==> config.mk <==
export PLATFORM = asap7
export DESIGN_NAME = dram_ctrl
export DESIGN_NICKNAME = d
export VERILOG_FILES = /design/src/rtl/dram_ctrl_pkg.sv /design/src/rtl/dram_timer.sv /design/src/rtl/dram_ctrl.sv
export SDC_FILE = /design/constraint.sdc
export NUM_CORES = 1
export LEC_CHECK = 0
export ABC_AREA = 1
export CAP_MARGIN = 20
export CORE_ASPECT_RATIO = 0.9
export CORE_UTILIZATION = 28
export CORNER = BC
export CTS_CLUSTER_DIAMETER = 15
export DETAILED_ROUTE_END_ITERATION = 6
export DONT_BUFFER_PORTS = 1
export GPL_ROUTABILITY_DRIVEN = 0
export PLACE_DENSITY_LB_ADDON = 0.08
export SKIP_CTS_REPAIR_TIMING = 1
export SYNTH_ARGS = -nofsm -noshare
export SYNTH_HDL_FRONTEND = slang
export SYNTH_SLANG_ARGS = --single-unit
==> constraint.sdc <==
# times in ps, capacitances in fF
create_clock -name ACLK -period 510 [get_ports ACLK]
set_clock_uncertainty 20 [all_clocks]
set_input_delay 25.5 -clock ACLK [delete_from_list [all_inputs] [get_ports ACLK]]
set_output_delay 25.5 -clock ACLK [all_outputs]
set_load 0.5 [all_outputs]
==> src/rtl/dram_ctrl_pkg.sv <==
// Shared types and constants for the single-bank DRAM controller: FSM states,
// command pin encoding and default timing.
package dram_ctrl_pkg;

  localparam int unsigned DefTRp  = 5;
  localparam int unsigned DefTRcd = 5;
  localparam int unsigned DefTCl  = 5;
  localparam int unsigned DefTWr  = 5;

  typedef enum logic [2:0] {
    StIdle,
    StPre,
    StPreWait,
    StAct,
    StActWait,
    StCol,
    StColWait,
    StDone
  } state_e;

  typedef enum logic [2:0] {
    CmdNop,
    CmdPre,
    CmdAct,
    CmdRd,
    CmdWr
  } cmd_e;

  typedef struct packed {
    logic cs_n;
    logic ras_n;
    logic cas_n;
  } cmd_pins_t;

  function automatic cmd_pins_t cmd_pins(cmd_e cmd);
    cmd_pins_t pins;
    case (cmd)
      CmdPre, CmdAct: pins = '{cs_n: 1'b0, ras_n: 1'b0, cas_n: 1'b1};
      CmdRd, CmdWr:   pins = '{cs_n: 1'b0, ras_n: 1'b1, cas_n: 1'b0};
      default:        pins = '{cs_n: 1'b1, ras_n: 1'b1, cas_n: 1'b1};
    endcase
    return pins;
  endfunction

  // A wait state lasts t-1 cycles; the timer counts load value down to 0 inclusive.
  function automatic logic [2:0] wait_load(int unsigned t);
    return (t >= 2) ? 3'(t - 2) : 3'd0;
  endfunction

endpackage

==> src/rtl/dram_timer.sv <==
// Loadable 3-bit down-counter that saturates at zero; done flags a zero count.
module dram_timer (
  input  logic       ACLK,
  input  logic       ARESET,
  input  logic       load_i,
  input  logic [2:0] load_val_i,
  output logic       done_o
);

  logic [2:0] cnt_q;

  always_ff @(posedge ACLK) begin
    if (ARESET) begin
      cnt_q <= 3'd0;
    end else if (load_i) begin
      cnt_q <= load_val_i;
    end else if (cnt_q != 3'd0) begin
      cnt_q <= cnt_q - 3'd1;
    end
  end

  assign done_o = (cnt_q == 3'd0);

endmodule

==> src/rtl/dram_ctrl.sv <==
// Single-bank open-page DRAM controller: one request at a time, exact command
// spacing, one-cycle completion pulse.
module dram_ctrl
  import dram_ctrl_pkg::*;
#(
  parameter int unsigned T_RP  = DefTRp,
  parameter int unsigned T_RCD = DefTRcd,
  parameter int unsigned T_CL  = DefTCl,
  parameter int unsigned T_WR  = DefTWr
) (
  input  logic        ACLK,
  input  logic        ARESET,
  input  logic        req_valid,
  output logic        req_ready,
  input  logic        req_write,
  input  logic [31:0] req_addr,
  input  logic [31:0] req_wdata,
  input  logic [3:0]  req_wstrb,
  output logic        resp_valid,
  output logic [31:0] resp_rdata,
  output logic        CSn,
  output logic        RASn,
  output logic        CASn,
  output logic [3:0]  WEn,
  output logic [10:0] A,
  output logic [31:0] D,
  input  logic [31:0] Q
);

  state_e      state_q, state_d;
  logic        open_valid_q;
  logic [10:0] open_row_q;
  logic [10:0] row_q;
  logic [9:0]  col_q;
  logic        write_q;
  logic [31:0] wdata_q;
  logic [3:0]  wstrb_q;
  logic        accept;
  logic        timer_load;
  logic [2:0]  timer_val;
  logic        timer_done;
  cmd_e        cmd;
  cmd_pins_t   pins;
  logic        unused_addr;

  assign unused_addr = ^{req_addr[31:23], req_addr[1:0]};

  dram_timer u_timer (
    .ACLK       (ACLK),
    .ARESET     (ARESET),
    .load_i     (timer_load),
    .load_val_i (timer_val),
    .done_o     (timer_done)
  );

  always_comb begin
    state_d    = state_q;
    accept     = 1'b0;
    timer_load = 1'b0;
    timer_val  = 3'd0;
    case (state_q)
      StIdle: begin
        if (req_valid) begin
          accept  = 1'b1;
          state_d = (open_valid_q && (req_addr[22:12] == open_row_q)) ? StCol : StPre;
        end
      end
      StPre: begin
        timer_load = 1'b1;
        timer_val  = wait_load(T_RP);
        state_d    = (T_RP == 1) ? StAct : StPreWait;
      end
      StPreWait: if (timer_done) state_d = StAct;
      StAct: begin
        timer_load = 1'b1;
        timer_val  = wait_load(T_RCD);
        state_d    = (T_RCD == 1) ? StCol : StActWait;
      end
      StActWait: if (timer_done) state_d = StCol;
      StCol: begin
        timer_load = 1'b1;
        if (write_q) begin
          timer_val = wait_load(T_WR);
          state_d   = (T_WR == 1) ? StDone : StColWait;
        end else begin
          timer_val = wait_load(T_CL);
          state_d   = (T_CL == 1) ? StDone : StColWait;
        end
      end
      StColWait: if (timer_done) state_d = StDone;
      default:   state_d = StIdle;
    endcase
  end

  always_ff @(posedge ACLK) begin
    if (ARESET) begin
      state_q      <= StIdle;
      open_valid_q <= 1'b0;
      open_row_q   <= 11'd0;
      row_q        <= 11'd0;
      col_q        <= 10'd0;
      write_q      <= 1'b0;
      wdata_q      <= 32'd0;
      wstrb_q      <= 4'd0;
    end else begin
      state_q <= state_d;
      if (accept) begin
        row_q   <= req_addr[22:12];
        col_q   <= req_addr[11:2];
        write_q <= req_write;
        wdata_q <= req_wdata;
        wstrb_q <= req_wstrb;
      end
      if (state_q == StAct) begin
        open_valid_q <= 1'b1;
        open_row_q   <= row_q;
      end
    end
  end

  // Outputs are gated by ARESET so the pins are quiet for the whole reset cycle.
  always_comb begin
    cmd        = CmdNop;
    WEn        = 4'hF;
    A          = 11'd0;
    D          = 32'd0;
    req_ready  = 1'b0;
    resp_valid = 1'b0;
    resp_rdata = 32'd0;
    if (!ARESET) begin
      case (state_q)
        StIdle: req_ready = 1'b1;
        StPre: begin
          cmd = CmdPre;
          WEn = 4'h0;
          A   = open_row_q;
        end
        StAct: begin
          cmd = CmdAct;
          A   = row_q;
        end
        StCol: begin
          A = {1'b0, col_q};
          if (write_q) begin
            cmd = CmdWr;
            WEn = ~wstrb_q;
            D   = wdata_q;
          end else begin
            cmd = CmdRd;
          end
        end
        StDone: begin
          resp_valid = 1'b1;
          resp_rdata = write_q ? 32'd0 : Q;
        end
        default: ;
      endcase
    end
  end

  assign pins = cmd_pins(cmd);
  assign CSn  = pins.cs_n;
  assign RASn = pins.ras_n;
  assign CASn = pins.cas_n;

endmodule

---- Word level (Yosys, flattened, before mapping) ----
Index checks and enable logic that the tools add are counted.
operators by class
  equal/unequal tests ..................... 16
  add/sub/neg operators ................... 1
  reductions and logical operators ........ 9
  mux-type cells .......................... 31
  bitwise operators ....................... 1
operators by type and width
  kind                                              count
  two-way mux 32 bit                                6
  one-hot mux 11 bit (3 select lines)               1
  two-way mux 3 bit                                 9
  one-hot mux 3 bit (7 select lines)                1
  == test 3 bit, second input constant              5
  == test 3 x 2 -> 1 bit, second input constant     4
  == test 11 bit                                    1
  two-way mux 11 bit                                1
  one-hot mux 3 bit (3 select lines)                1
  two-way mux 4 bit                                 2
  inequality test 2 bit, second input constant      4
  one-hot mux 4 bit (2 select lines)                1
  two-way mux 1 bit                                 7
  == test 3 x 1 -> 1 bit, second input constant     2
  logical NOT 3 bit                                 2
  one-hot mux 3 bit (2 select lines)                1
  NOT 4 bit                                         1
  AND reduction 4 bit                               1
  OR reduction 2 bit                                2
  nonzero test 3 bit                                1
  OR reduction 3 bit                                1
  subtractor 3 x 1 -> 3 bit, second input constant  1
  two-way mux 2 bit                                 1
  nonzero test 2 bit                                1
  logical AND 1 bit                                 1
storage, ports and cells
  logic and storage cells ................. 67
  bits of input ports ..................... 104
  register bits ........................... 76
  output and inout port bits .............. 84

---- Logic depth before layout (Yosys ltp) ----
Gate-level depths: netlist (run 1).
  depth after elaboration ................. 6
  gate-level depth with buffers ........... 7
  mapped depth without buffers ............ 7

---- Hierarchy ----
A second synthesis (run 1) with hierarchy kept.
unflattened totals
  cells, all modules ...................... 440
  area total of the unflattened synthesis .. 58.947 um2
modules (own cells, without submodules)
  module      cells each  area an instance (um2)  sequential area each (um2)  instances
  dram_ctrl   422         56.570                  21.287                      1
  dram_timer  18          2.377                   0.875                       1

---- Worst setup path before layout (run 1) ----
Ideal clock, no wire load.
  path kind ............................... register to output
  start point ............................. register state_q[0]
  end point ............................... output port A[0]
  arrival time ............................ 154.7 ps
  path buffers ............................ 1
  stages on the path, launching flop included .. 7
  path slack .............................. 309.8 ps
  data required time ...................... 464.5 ps
  path through ............................ DFFHQNx1 BUFx3 INVx1 AND3x1 INVx1 OA21x2 AOI21x1
between the ends
  word-level cells in the longest chain between the ends .. 3
  elaborated cells on any way between the ends .. 5
  classes of those cells .................. 3 x eq/ne; 2 x mux
ends and longest elaborated chain
  what                                         line              RTL
  start: declaration                           dram_ctrl.sv:30   state_e state_q, state_d;
  start signal: assignment                     dram_ctrl.sv:97   state_q <= StIdle;
  start signal: assignment                     dram_ctrl.sv:106  state_q <= state_d;
  == test 3 bit, or another cell as far along  dram_ctrl.sv:131  case (state_q)
  one-hot mux 11 bit (3 select lines) *        dram_ctrl.sv:131
  two-way mux 11 bit *                         dram_ctrl.sv:130  if (!ARESET) begin
  end: declaration                             dram_ctrl.sv:25   output logic [10:0] A,
Every way passes the cells marked *; elsewhere a longest branch is shown, timed or not.

---- Final worst setup path (run 1) ----
  start point ............................. register state_q[1]
  end point ............................... output port D[9]
between the ends
  word-level cells in the longest chain between the ends .. 3
ends and longest elaborated chain
  what                line              RTL
  == test 3 bit       dram_ctrl.sv:131
  two-way mux 32 bit  dram_ctrl.sv:131
  two-way mux 32 bit  dram_ctrl.sv:130
  end: declaration    dram_ctrl.sv:26   output logic [31:0] D,
Every way passes these cells.

==> summary.txt, run 1 <==
Run status
  • Status: finished, violations left
  • Violated checks: negative hold slack

Finish
  • Commonest non-fill, non-tap cell in the layout: BUFx2
  • Fin cells: 627
  • Share of layout cells above drive strength 1: 40.4%
  • FILL cells: 1019
  • # diodes: 0
  • Final core occ: 32.7%
  • Most frequent cells in the layout: BUFx2, DFFHQNx1, NAND2x1
  • Final nets: 627
  • Area grow syn2layout: 14.0%

Setup path
  • CP peak stage delay: 76 ps
  • Buffers & Inverters on Critical Path: 3
  • CP delay by family, top: buffers and inverters
  • Critical path startpoint category: flip-flop
  • Critical path, cell by cell: BUFx3 -> INVx1 -> OR5x1 -> BUFx3 -> NOR2x1
  • Critical path endpoint category: primary output
  • Critical path's slowest cell: OR5x1
  • CP arrival: 305 ps
  • Crit path max fanout: 21
  • Crit path required time: 465 ps
  • Category of the most critical setup path: flip-flop to primary output
  • Most common cell on crit path: BUFx3

Route
  • Via count: 4361
  • DR iter-0 viols: 59
  • Routed Antenna Nets: 0
  • Drt total wl: 1.51 mm
  • 1st-pass router iterations: 3
  • Residual DRC: 0
  • Wire per inst: 2.41 µm
  • Vias per inst: 6.96

STA
  • Final Hold Viols: 60
  • Setup TNS: 0 ps
  • Slew HR: 34.3%
  • Worst Setup Slack, final: 160 ps
  • Slew @ Worst Pin: 210 ps
  • Fmax: 2850 MHz
  • Hold_ws: -33.9 ps
  • Unrepaired setup endpoints after global routing: no
  • Slew Limit Fails: 0
  • Final setup viols: 0
  • Period utilization: 68.7%
  • Final Critical Period: 350 ps

Floorplan
  • Starting Density: 28.6%
  • Standard-cell row count: 50
  • Core footprint: 206 µm²
  • Die H: 15.8 µm
  • Die ar.: 272 µm²
  • Die width: 17.3 µm
  • # IOs: 188

Clocking
  • CTS tree: built
  • Worst skew pair latency: 47 ps
  • Total CTS buffers: 9
  • Root Buffer: BUFx4
  • Clock transition at the registers of the reported paths: 17 ps
  • H-tree depth: 3
  • Clock tree buffer depth: 2
  • # clock sinks: 76

Logic synthesis
  • Adder-cell area share of the yosys netlist: 0%
  • Post-synth top flop: DFFHQNx1
  • Largest family of logic cells by synthesized area: simple AND/OR/NAND/NOR gates
  • Synthesis-stage register bit count: 76
  • Syn nets: 546
  • Ys Warns: 1
  • Avg Cell Area, Syn: 0.133 µm²
  • Cell Area, Synth: 58.9 µm²
  • Ys async rst share: 0%
  • Simple-gate share of the synthesized area: 29.3%
  • Sequential fraction of the synthesis area: 37.6%
  • Synth Instances: 442
  • Compound-Gate Fraction of Synth Area: 21.7%
  • Post-synth cell types: 27
  • Xor/xnor cell area share of the yosys netlist: 2.18%

Pwr
  • Leakage: 39.8 nW
  • Power Density: 10400 nW/µm²
  • VDD IR max: 2380 µV

Global route
  • Tot GR Track Use: 6.22%
  • First-pass GRT wire length: 2.08 mm
  • Largest net degree at the start of global routing: 68
  • Vias in the first global route: 3663
  • Remaining Overflow, GRT: 0

Placed design
  • Hpwl dp: 971 µm
  • Pre-CTS worst setup slack: 208 ps
  • Placed insts: 506
  • I/O Buffers: 0

Flow run
  • Max-cap check violation count: 0

Worst hold path
  • Hold Path Class: input pin to flip-flop
-- logic make-up (layout without fill, tap and decap cells) --
| family | after synthesis | count (layout) |
|---|---|---|
| simple gates | 188 | 188 |
| compound gates | 115 | 115 |
| flops | 76 | 76 |
| buf+inv | 55 | 140 |
| xor+xnor | 8 | 8 |
-- layer usage --
| metal | part of all wire, % | vias to the layer above | GRT usage, % | wire [µm] |
|---|---|---|---|---|
| M7 | 0 | - | 0 | 0 |
| M5 | 8.1 | 0 | 3.32 | 122 |
| M6 | 0 | 0 | 0 | 0 |
| M3 | 43 | 253 | 10.5 | 646 |
| M2 | 41 | 2283 | 13.7 | 614 |
| M1 | - | 1702 | - | - |
| M4 | 8.6 | 123 | 3.30 | 130 |
-- power by group --
part	switching (W)	internal (W)	leakage (nW)
sequential	0.0000286	0.000286	12.3
combinational	0.000112	0.000114	26.1
clock	0.0000774	0.0000828	1.40
total	0.000218	0.000483	39.8
-- flip-flops by register name, summed over array words and instances (netlist names), 3 cells and up --
register,count
row_q,11
wdata_q,32
wstrb_q,4
state_q,3
open_row_q,11
u_timer.cnt_q,3
col_q,10
-- metrics by stage --
| stage | area (µm²) | total power [W] |
|---|---|---|
| 5_1_grt | 67.1 | 0.000726 |
| 6_report | 67.1 | 0.000700 |
| 4_1_cts | 59.4 | 0.000666 |
| 3_3_place_gp | 57.6 | 0.000507 |
| 3_5_place_dp | 57.6 | 0.000507 |
| 2_1_floorplan | 58.9 | 0.000516 |
-- final timing paths --
kind                     from  slack (ps)          endpoint  cells past startpoint
max                state_q[1]         160              D[9]                      5
min reg2reg  u_timer.cnt_q[2]          23  u_timer.cnt_q[2]                      2
max reg2reg        state_q[2]         194          col_q[8]                      7
min              req_addr[20]         -34          row_q[8]                      1
-- cells in the mapped netlist (6+ instances only) --
| cell | n | area share (%) |
|---|---|---|
| AO21x1 | 17 | 2.5 |
| OA211x2 | 58 | 11 |
| OR4x1 | 23 | 4.0 |
| NOR2x1 | 43 | 6.4 |
| OA21x2 | 11 | 1.9 |
| INVx1 | 10 | 0.74 |
| NAND2x1 | 72 | 11 |
| AOI21x1 | 23 | 4.6 |
| AND3x1 | 38 | 5.6 |
| DFFHQNx1 | 76 | 38 |
| BUFx2 | 25 | 3.1 |
| BUFx6f | 6 | 1.5 |
-- worst reg2reg max path, stage by stage, from the launching register on --
cell and delay [ps]:
DFFHQNx1 36, BUFx3 31, INVx3 41, NOR2x2 22, NAND2x2 11, BUFx3 43
OA211x2 92, BUFx2 14
-- cell type report --
cell class	count	area [µm²]	share of cell area (%)
Multi-Input combinational cell	311	31.3	46.7
Timing Repair Buffer	114	8.43	12.6
Inverter	11	0.510	0.760
Sequential cell	76	22.2	33.0
Clock buffer	15	1.76	2.63
Tap cell	100	2.92	4.34
Note: power is estimated with default switching activity, not from simulation.
==> inputs of run 2 (changes only) <==
==> constraint.sdc (replaced) <==
# times in ps, capacitances in fF
create_clock -name ACLK -period 365 [get_ports ACLK]
set_clock_uncertainty 20 [all_clocks]
set_input_delay 18.25 -clock ACLK [delete_from_list [all_inputs] [get_ports ACLK]]
set_output_delay 18.25 -clock ACLK [all_outputs]
set_load 0.5 [all_outputs]
==> run 2 against run 1 <==
Against the previous run: the flow still finishes with violations (negative hold slack); core utilization decreased by 0.14 points; setup slack got worse by 110 ps; final area decreased by 0.43%; critical path depth unchanged; wire length increased by 0.66%; die area unchanged; largest power group unchanged; sequential power increased by 40%; combinational power increased by 37%; critical path type unchanged; global-route usage increased by 0.12 points; first-iteration DRC count increased by 32%; clock power increased by 9%.
==> summary.txt, run 2 (same netlist as run 1, synthesis figures left out) <==
STA
  • Fmax: 3170 MHz
  • Final Hold Viols: 60 (unchanged)
  • Final Critical Period: 316 ps
  • Hold_ws: -41.6 ps (-7.69 ps)
  • Slew @ Worst Pin: 154 ps (-55.8 ps)
  • Final setup viols: 0 (unchanged)
  • Slew Limit Fails: 0 (unchanged)
  • Period utilization: 86.5%
  • Slew HR: 51.8% (+17 points)
  • Unrepaired setup endpoints after global routing: no
  • Setup TNS: 0 ps (unchanged)

Setup path
  • Crit path required time: 327 ps (-138 ps)
  • Critical path endpoint category: primary output
  • Category of the most critical setup path: flip-flop to primary output
  • Crit Reg-Reg Startpoint: state_q[2]
  • Critical path startpoint category: flip-flop
  • CP arrival: 278 ps (-27 ps)
  • Crit path max fanout: 32 (+52%)
  • Worst Setup SP: state_q[1]

Clocking
  • # clock sinks: 76 (unchanged)
  • Root Buffer: BUFx4
  • Clock tree buffer depth: 2 (unchanged)
  • H-tree depth: 3 (unchanged)
  • Clock transition at the registers of the reported paths: 17 ps (about the same)
  • CTS tree: built
  • Worst skew pair latency: 47 ps (about the same)
  • Total CTS buffers: 9 (unchanged)

Finish
  • # diodes: 0 (unchanged)
  • FILL cells: 998 (-2.1%)
  • Largest Register: wdata_q
  • Final nets: 629 (+0.32%)
  • Share of layout cells above drive strength 1: 40.3% (-0.11 points)
  • Area grow syn2layout: 13.5%
  • Registers with the most flip-flops: wdata_q (32), open_row_q (11), row_q (11)
  • Storage element area: 22.2 µm² (unchanged)
  • Final core occ: 32.5% (-0.14 points)
  • Largest register FFs: 32 (unchanged)
  • Most frequent cells in the layout: BUFx2, DFFHQNx1, NAND2x1
  • Area of the multi-input gates: 31.3 µm² (unchanged)
  • Commonest non-fill, non-tap cell in the layout: BUFx2

Global route
  • Largest net degree at the start of global routing: 64 (-5.9%)
  • Vias in the first global route: 3713 (+1.4%)
  • Tot GR Track Use: 6.33% (+0.12 points)
  • Remaining Overflow, GRT: 0 (unchanged)
  • First-pass GRT wire length: 2.11 mm (+1.3%)

Floorplan
  • Core footprint: 206 µm² (unchanged)
  • Die width: 17.3 µm (unchanged)
  • # IOs: 188 (unchanged)
  • Starting Density: 28.6% (unchanged)
  • Die H: 15.8 µm (unchanged)
  • Die ar.: 272 µm² (unchanged)
  • Standard-cell row count: 50 (unchanged)

Run status
  • Violated checks: negative hold slack
  • Status: finished, violations left

Flow run
  • Max-cap check violation count: 0 (unchanged)

Route
  • Routed Antenna Nets: 0 (unchanged)
  • Residual DRC: 0 (unchanged)
  • Via count: 4422 (+1.4%)
  • Vias per inst: 7.06 (+1.6%)
  • Drt total wl: 1.52 mm (+0.66%)
  • DR iter-0 viols: 78 (+32%)
  • Wire per inst: 2.43 µm (+0.82%)
  • 1st-pass router iterations: 4 (+1)

Worst hold path
  • Hold Path Class: input pin to flip-flop
  • Start point of the worst hold path: req_addr[15]

Pwr
  • Power Density: 13800 nW/µm² (+33%)
  • Leakage: 39.6 nW (-0.55%)
  • VDD IR max: 2250 µV (-5.4%)

Placed design
  • I/O Buffers: 0 (unchanged)
  • Hpwl dp: 976 µm (+0.49%)
==> run 2: changes by cell type in the layout (fill, tap and decap cells not counted), sizes merged <==
cell and delta:
BUF -1
==> run 2: final cells by class <==
cell class | count | share of cell area [%]
repair buffers | 116 | 13.0
multi-input cells | 311 | 46.9
well taps | 100 | 4.36
clock buffers | 12 | 1.77
inverters | 11 | 0.764
flip-flops and latches | 76 | 33.2
==> run 2: final timing paths <==
| kind | to | slack, ps | cells past startpoint |
|---|---|---|---|
| max | D[27] | 49 | 5 |
| min | row_q[3] | -42 | 1 |
| max reg2reg | col_q[6] | 100 | 7 |
| min reg2reg | u_timer.cnt_q[2] | 23 | 2 |
==> run 2: critical path, cell delays in order (launching register included) <==
cell,delay (ps)
DFFHQNx1,37
BUFx3,28
INVx1,45
OR5x1,40
BUFx3,30
NOR2x1,17
==> run 2: layer usage <==
metal	share of wire (%)	track usage [%]	wire, µm
M2	40	13.2	610
M3	43	11.0	662
M4	8.3	3.96	127
M5	8.1	3.14	124
M6	0	0	0
M7	0	0	0
==> run 2: metrics by stage <==
stage	hold WS, ps	std cells	worst slack (ps)	cell area [µm²]	total power (W)
after CTS	-53.0	520	48.7	59.1	0.000881
after global routing	-45.5	626	32.3	66.8	0.000962
after global placement	-0.0101	508	105	57.9	0.000707
after floorplan	9.33	442	172	58.9	0.000721
after detailed placement	-0.0261	508	104	57.9	0.000707
final	-41.6	626	49.1	66.8	0.000925
==> run 2: power breakdown <==
group / leakage [nW] / internal, W / total [W] / switching (W)
clock: 0.859 / 0.0000725 / 0.000174 / 0.000102
combinational: 26.4 / 0.000152 / 0.000309 / 0.000156
sequential: 12.3 / 0.000400 / 0.000442 / 0.0000418
==> inputs of run 3 (changes only) <==
--- a/config.mk
+++ b/config.mk
@@ -8,14 +8,15 @@
 export ABC_AREA = 1
 export CAP_MARGIN = 20
 export CORE_ASPECT_RATIO = 0.9
-export CORE_UTILIZATION = 28
+export CORE_UTILIZATION = 63
 export CORNER = BC
 export CTS_CLUSTER_DIAMETER = 15
 export DETAILED_ROUTE_END_ITERATION = 6
 export DONT_BUFFER_PORTS = 1
-export GPL_ROUTABILITY_DRIVEN = 0
+export GPL_ROUTABILITY_DRIVEN = 1
 export PLACE_DENSITY_LB_ADDON = 0.08
 export SKIP_CTS_REPAIR_TIMING = 1
+export SLEW_MARGIN = 20
 export SYNTH_ARGS = -nofsm -noshare
 export SYNTH_HDL_FRONTEND = slang
 export SYNTH_SLANG_ARGS = --single-unit
==> run 3 against run 2 <==
Against the previous run: the run still ends with negative hold slack unresolved; sequential power rose by 2%; combinational power fell by 3%; critical endpoint is now wdata_q[21]; core utilization rose by 41 points; hold slack got worse by 1.7 ps; setup slack got worse by 0.36 ps.
==> summary.txt, run 3 (same netlist as run 1, synthesis figures left out) <==
Route
  • DR top layer: M5
  • Wire per inst: 2.20 µm (-9.8%)
  • M2 WL: 434 µm (-29%)
  • Routed Antenna Nets: 0 (unchanged)
  • DR iter-0 viols: 113 (+45%)
  • Residual DRC: 0 (unchanged)
  • 1st-pass router iterations: 3 (-1)
  • M4 routed wirelength: 174 µm (+37%)
  • Drt total wl: 1.30 mm (-15%)
  • Via count: 4438 (+0.36%)
  • Vias per inst: 7.51 (+6.3%)
  • Routed length on M3: 597 µm (-9.8%)

Global route
  • Tot GR Track Use: 10.1% (+3.7 points)
  • First-pass GRT wire length: 1.79 mm (-15%)
  • Remaining Overflow, GRT: 0 (unchanged)
  • Vias in the first global route: 3665 (-1.3%)
  • Largest net degree at the start of global routing: 87 (+36%)

STA
  • Setup TNS: 0 ps (unchanged)
  • Slew Limit Fails: 0 (unchanged)
  • Slew HR: 36.5% (-15 points)
  • Final setup viols: 0 (unchanged)
  • Fmax: 3160 MHz (-0.11%)
  • Period utilization: 86.6% (+0.098 points)
  • Hold_ws: -43.4 ps (-1.75 ps)
  • Slew @ Worst Pin: 203 ps (+48.9 ps)
  • Final Hold Viols: 60 (unchanged)
  • Final Critical Period: 316 ps (+0.359 ps)
  • Unrepaired setup endpoints after global routing: no

Setup path
  • Crit path required time: 385 ps (+58 ps)
  • End of the critical path: wdata_q[21]
  • Critical path's slowest cell: DFFHQNx1
  • Crit path max fanout: 86 (+170%)
  • Buffers & Inverters on Critical Path: 4 (+1)
  • Critical path, cell by cell: BUFx3 -> INVx3 -> NOR2x2 -> NAND2x2 -> BUFx6f -> NAND2x1 -> OA211x2 -> BUFx2
  • CP delay by family, top: buffers and inverters
  • Critical Path Stages: 8 (+3)
  • Critical path startpoint category: flip-flop
  • CP arrival: 336 ps (+59 ps)
  • Worst Setup SP: state_q[2]
  • Crit Reg-Reg Startpoint: state_q[2]
  • Category of the most critical setup path: flip-flop to flip-flop
  • Critical path endpoint category: flip-flop
  • Worst-case reg-to-reg path depth: 8 (+1)
  • CP peak stage delay: 39 ps (-5 ps)
  • R2R Setup Slk: 49 ps (-51 ps)
  • RR Endpoint: wdata_q[21]

Finish
  • Largest register FFs: 32 (unchanged)
  • Most frequent cells in the layout: BUFx2, DFFHQNx1, NAND2x1
  • Commonest non-fill, non-tap cell in the layout: BUFx2
  • # diodes: 0 (unchanged)
  • Final core occ: 73.4% (+41 points)
  • Fin cells: 591 (-5.6%)
  • Final nets: 624 (-0.79%)
  • Share of layout cells above drive strength 1: 40.2% (-0.11 points)
  • Area grow syn2layout: 12.8%
  • Registers with the most flip-flops: wdata_q (32), open_row_q (11), row_q (11)
  • Fin area: 66.4 µm² (-0.63%)
  • Largest Register: wdata_q

Clocking
  • CTS tree: built
  • Worst skew pair latency: 49 ps (+2 ps)
  • # clock sinks: 76 (unchanged)
  • Total CTS buffers: 9 (unchanged)
  • Clock tree buffer depth: 2 (unchanged)
  • Clock transition at the registers of the reported paths: 29 ps (+12 ps)
  • Root Buffer: BUFx2
  • H-tree depth: 3 (unchanged)

Floorplan
  • # IOs: 188 (unchanged)
  • Starting Density: 65.1% (+36 points)
  • Core footprint: 90.5 µm² (-56%)
  • Die ar.: 136 µm² (-50%)
  • Die H: 11.2 µm (-29%)
  • Die width: 12.2 µm (-29%)
  • Standard-cell row count: 33 (-34%)

Placed design
  • Area post-placement: 56.8 µm² (-2.0%)
  • I/O Buffers: 0 (unchanged)
  • Gpl congestion: 0.533
  • Hpwl dp: 821 µm (-16%)
  • Placed insts: 473 (-6.9%)

Flow run
  • Max-cap check violation count: 0 (unchanged)

Worst hold path
  • Hold Path Class: input pin to flip-flop

Pwr
  • VDD IR max: 5780 µV (+160%)
  • Leakage: 40.2 nW (+1.6%)
  • Power Density: 15300 nW/µm² (+10%)

Run status
  • Violated checks: negative hold slack
  • Status: finished, violations left
run 3: worst min path at each step:
stage	cells after the start	slack, ps	endpoint	startpoint
floorplan	1	9	col_q[0]	req_addr[2]
finish	1	-43	wdata_q[8]	req_wdata[8]
CTS	1	-54	open_row_q[4]	ARESET
global route	1	-46	col_q[3]	req_addr[5]
global placement	1	-1	open_row_q[1]	ARESET
detailed placement	1	0.5	open_row_q[9]	ARESET
run 3: final cells by class:
cell class	count	area [µm²]
multi-input cells	311	31.3
fillers	458	24.0
flip-flops and latches	76	22.2
repair buffers	111	8.28
clock buffers	14	2.00
well taps	66	1.92
inverters	11	0.510
clock inverters	2	0.190
run 3: power by group:
| group | switching, W | internal [W] | total, W |
|---|---|---|---|
| clock | 0.000119 | 0.000142 | 0.000261 |
| combinational | 0.000143 | 0.000158 | 0.000301 |
| sequential | 0.0000522 | 0.000399 | 0.000451 |
run 3: stage by stage:
stage	setup WS (ps)	total power [W]
global route	40.4	0.00104
global placement	105	0.000698
finish	48.7	0.00101
CTS	55.2	0.000952
detailed placement	103	0.000701
floorplan	172	0.000721
run 3: per-layer routing:
layer | track usage (%) | vias up
M1 | - | 1697
M5 | 5.13 | 0
M6 | 0 | 0
M2 | 21.7 | 2299
M7 | 0 | -
M3 | 17.3 | 337
M4 | 5.86 | 105
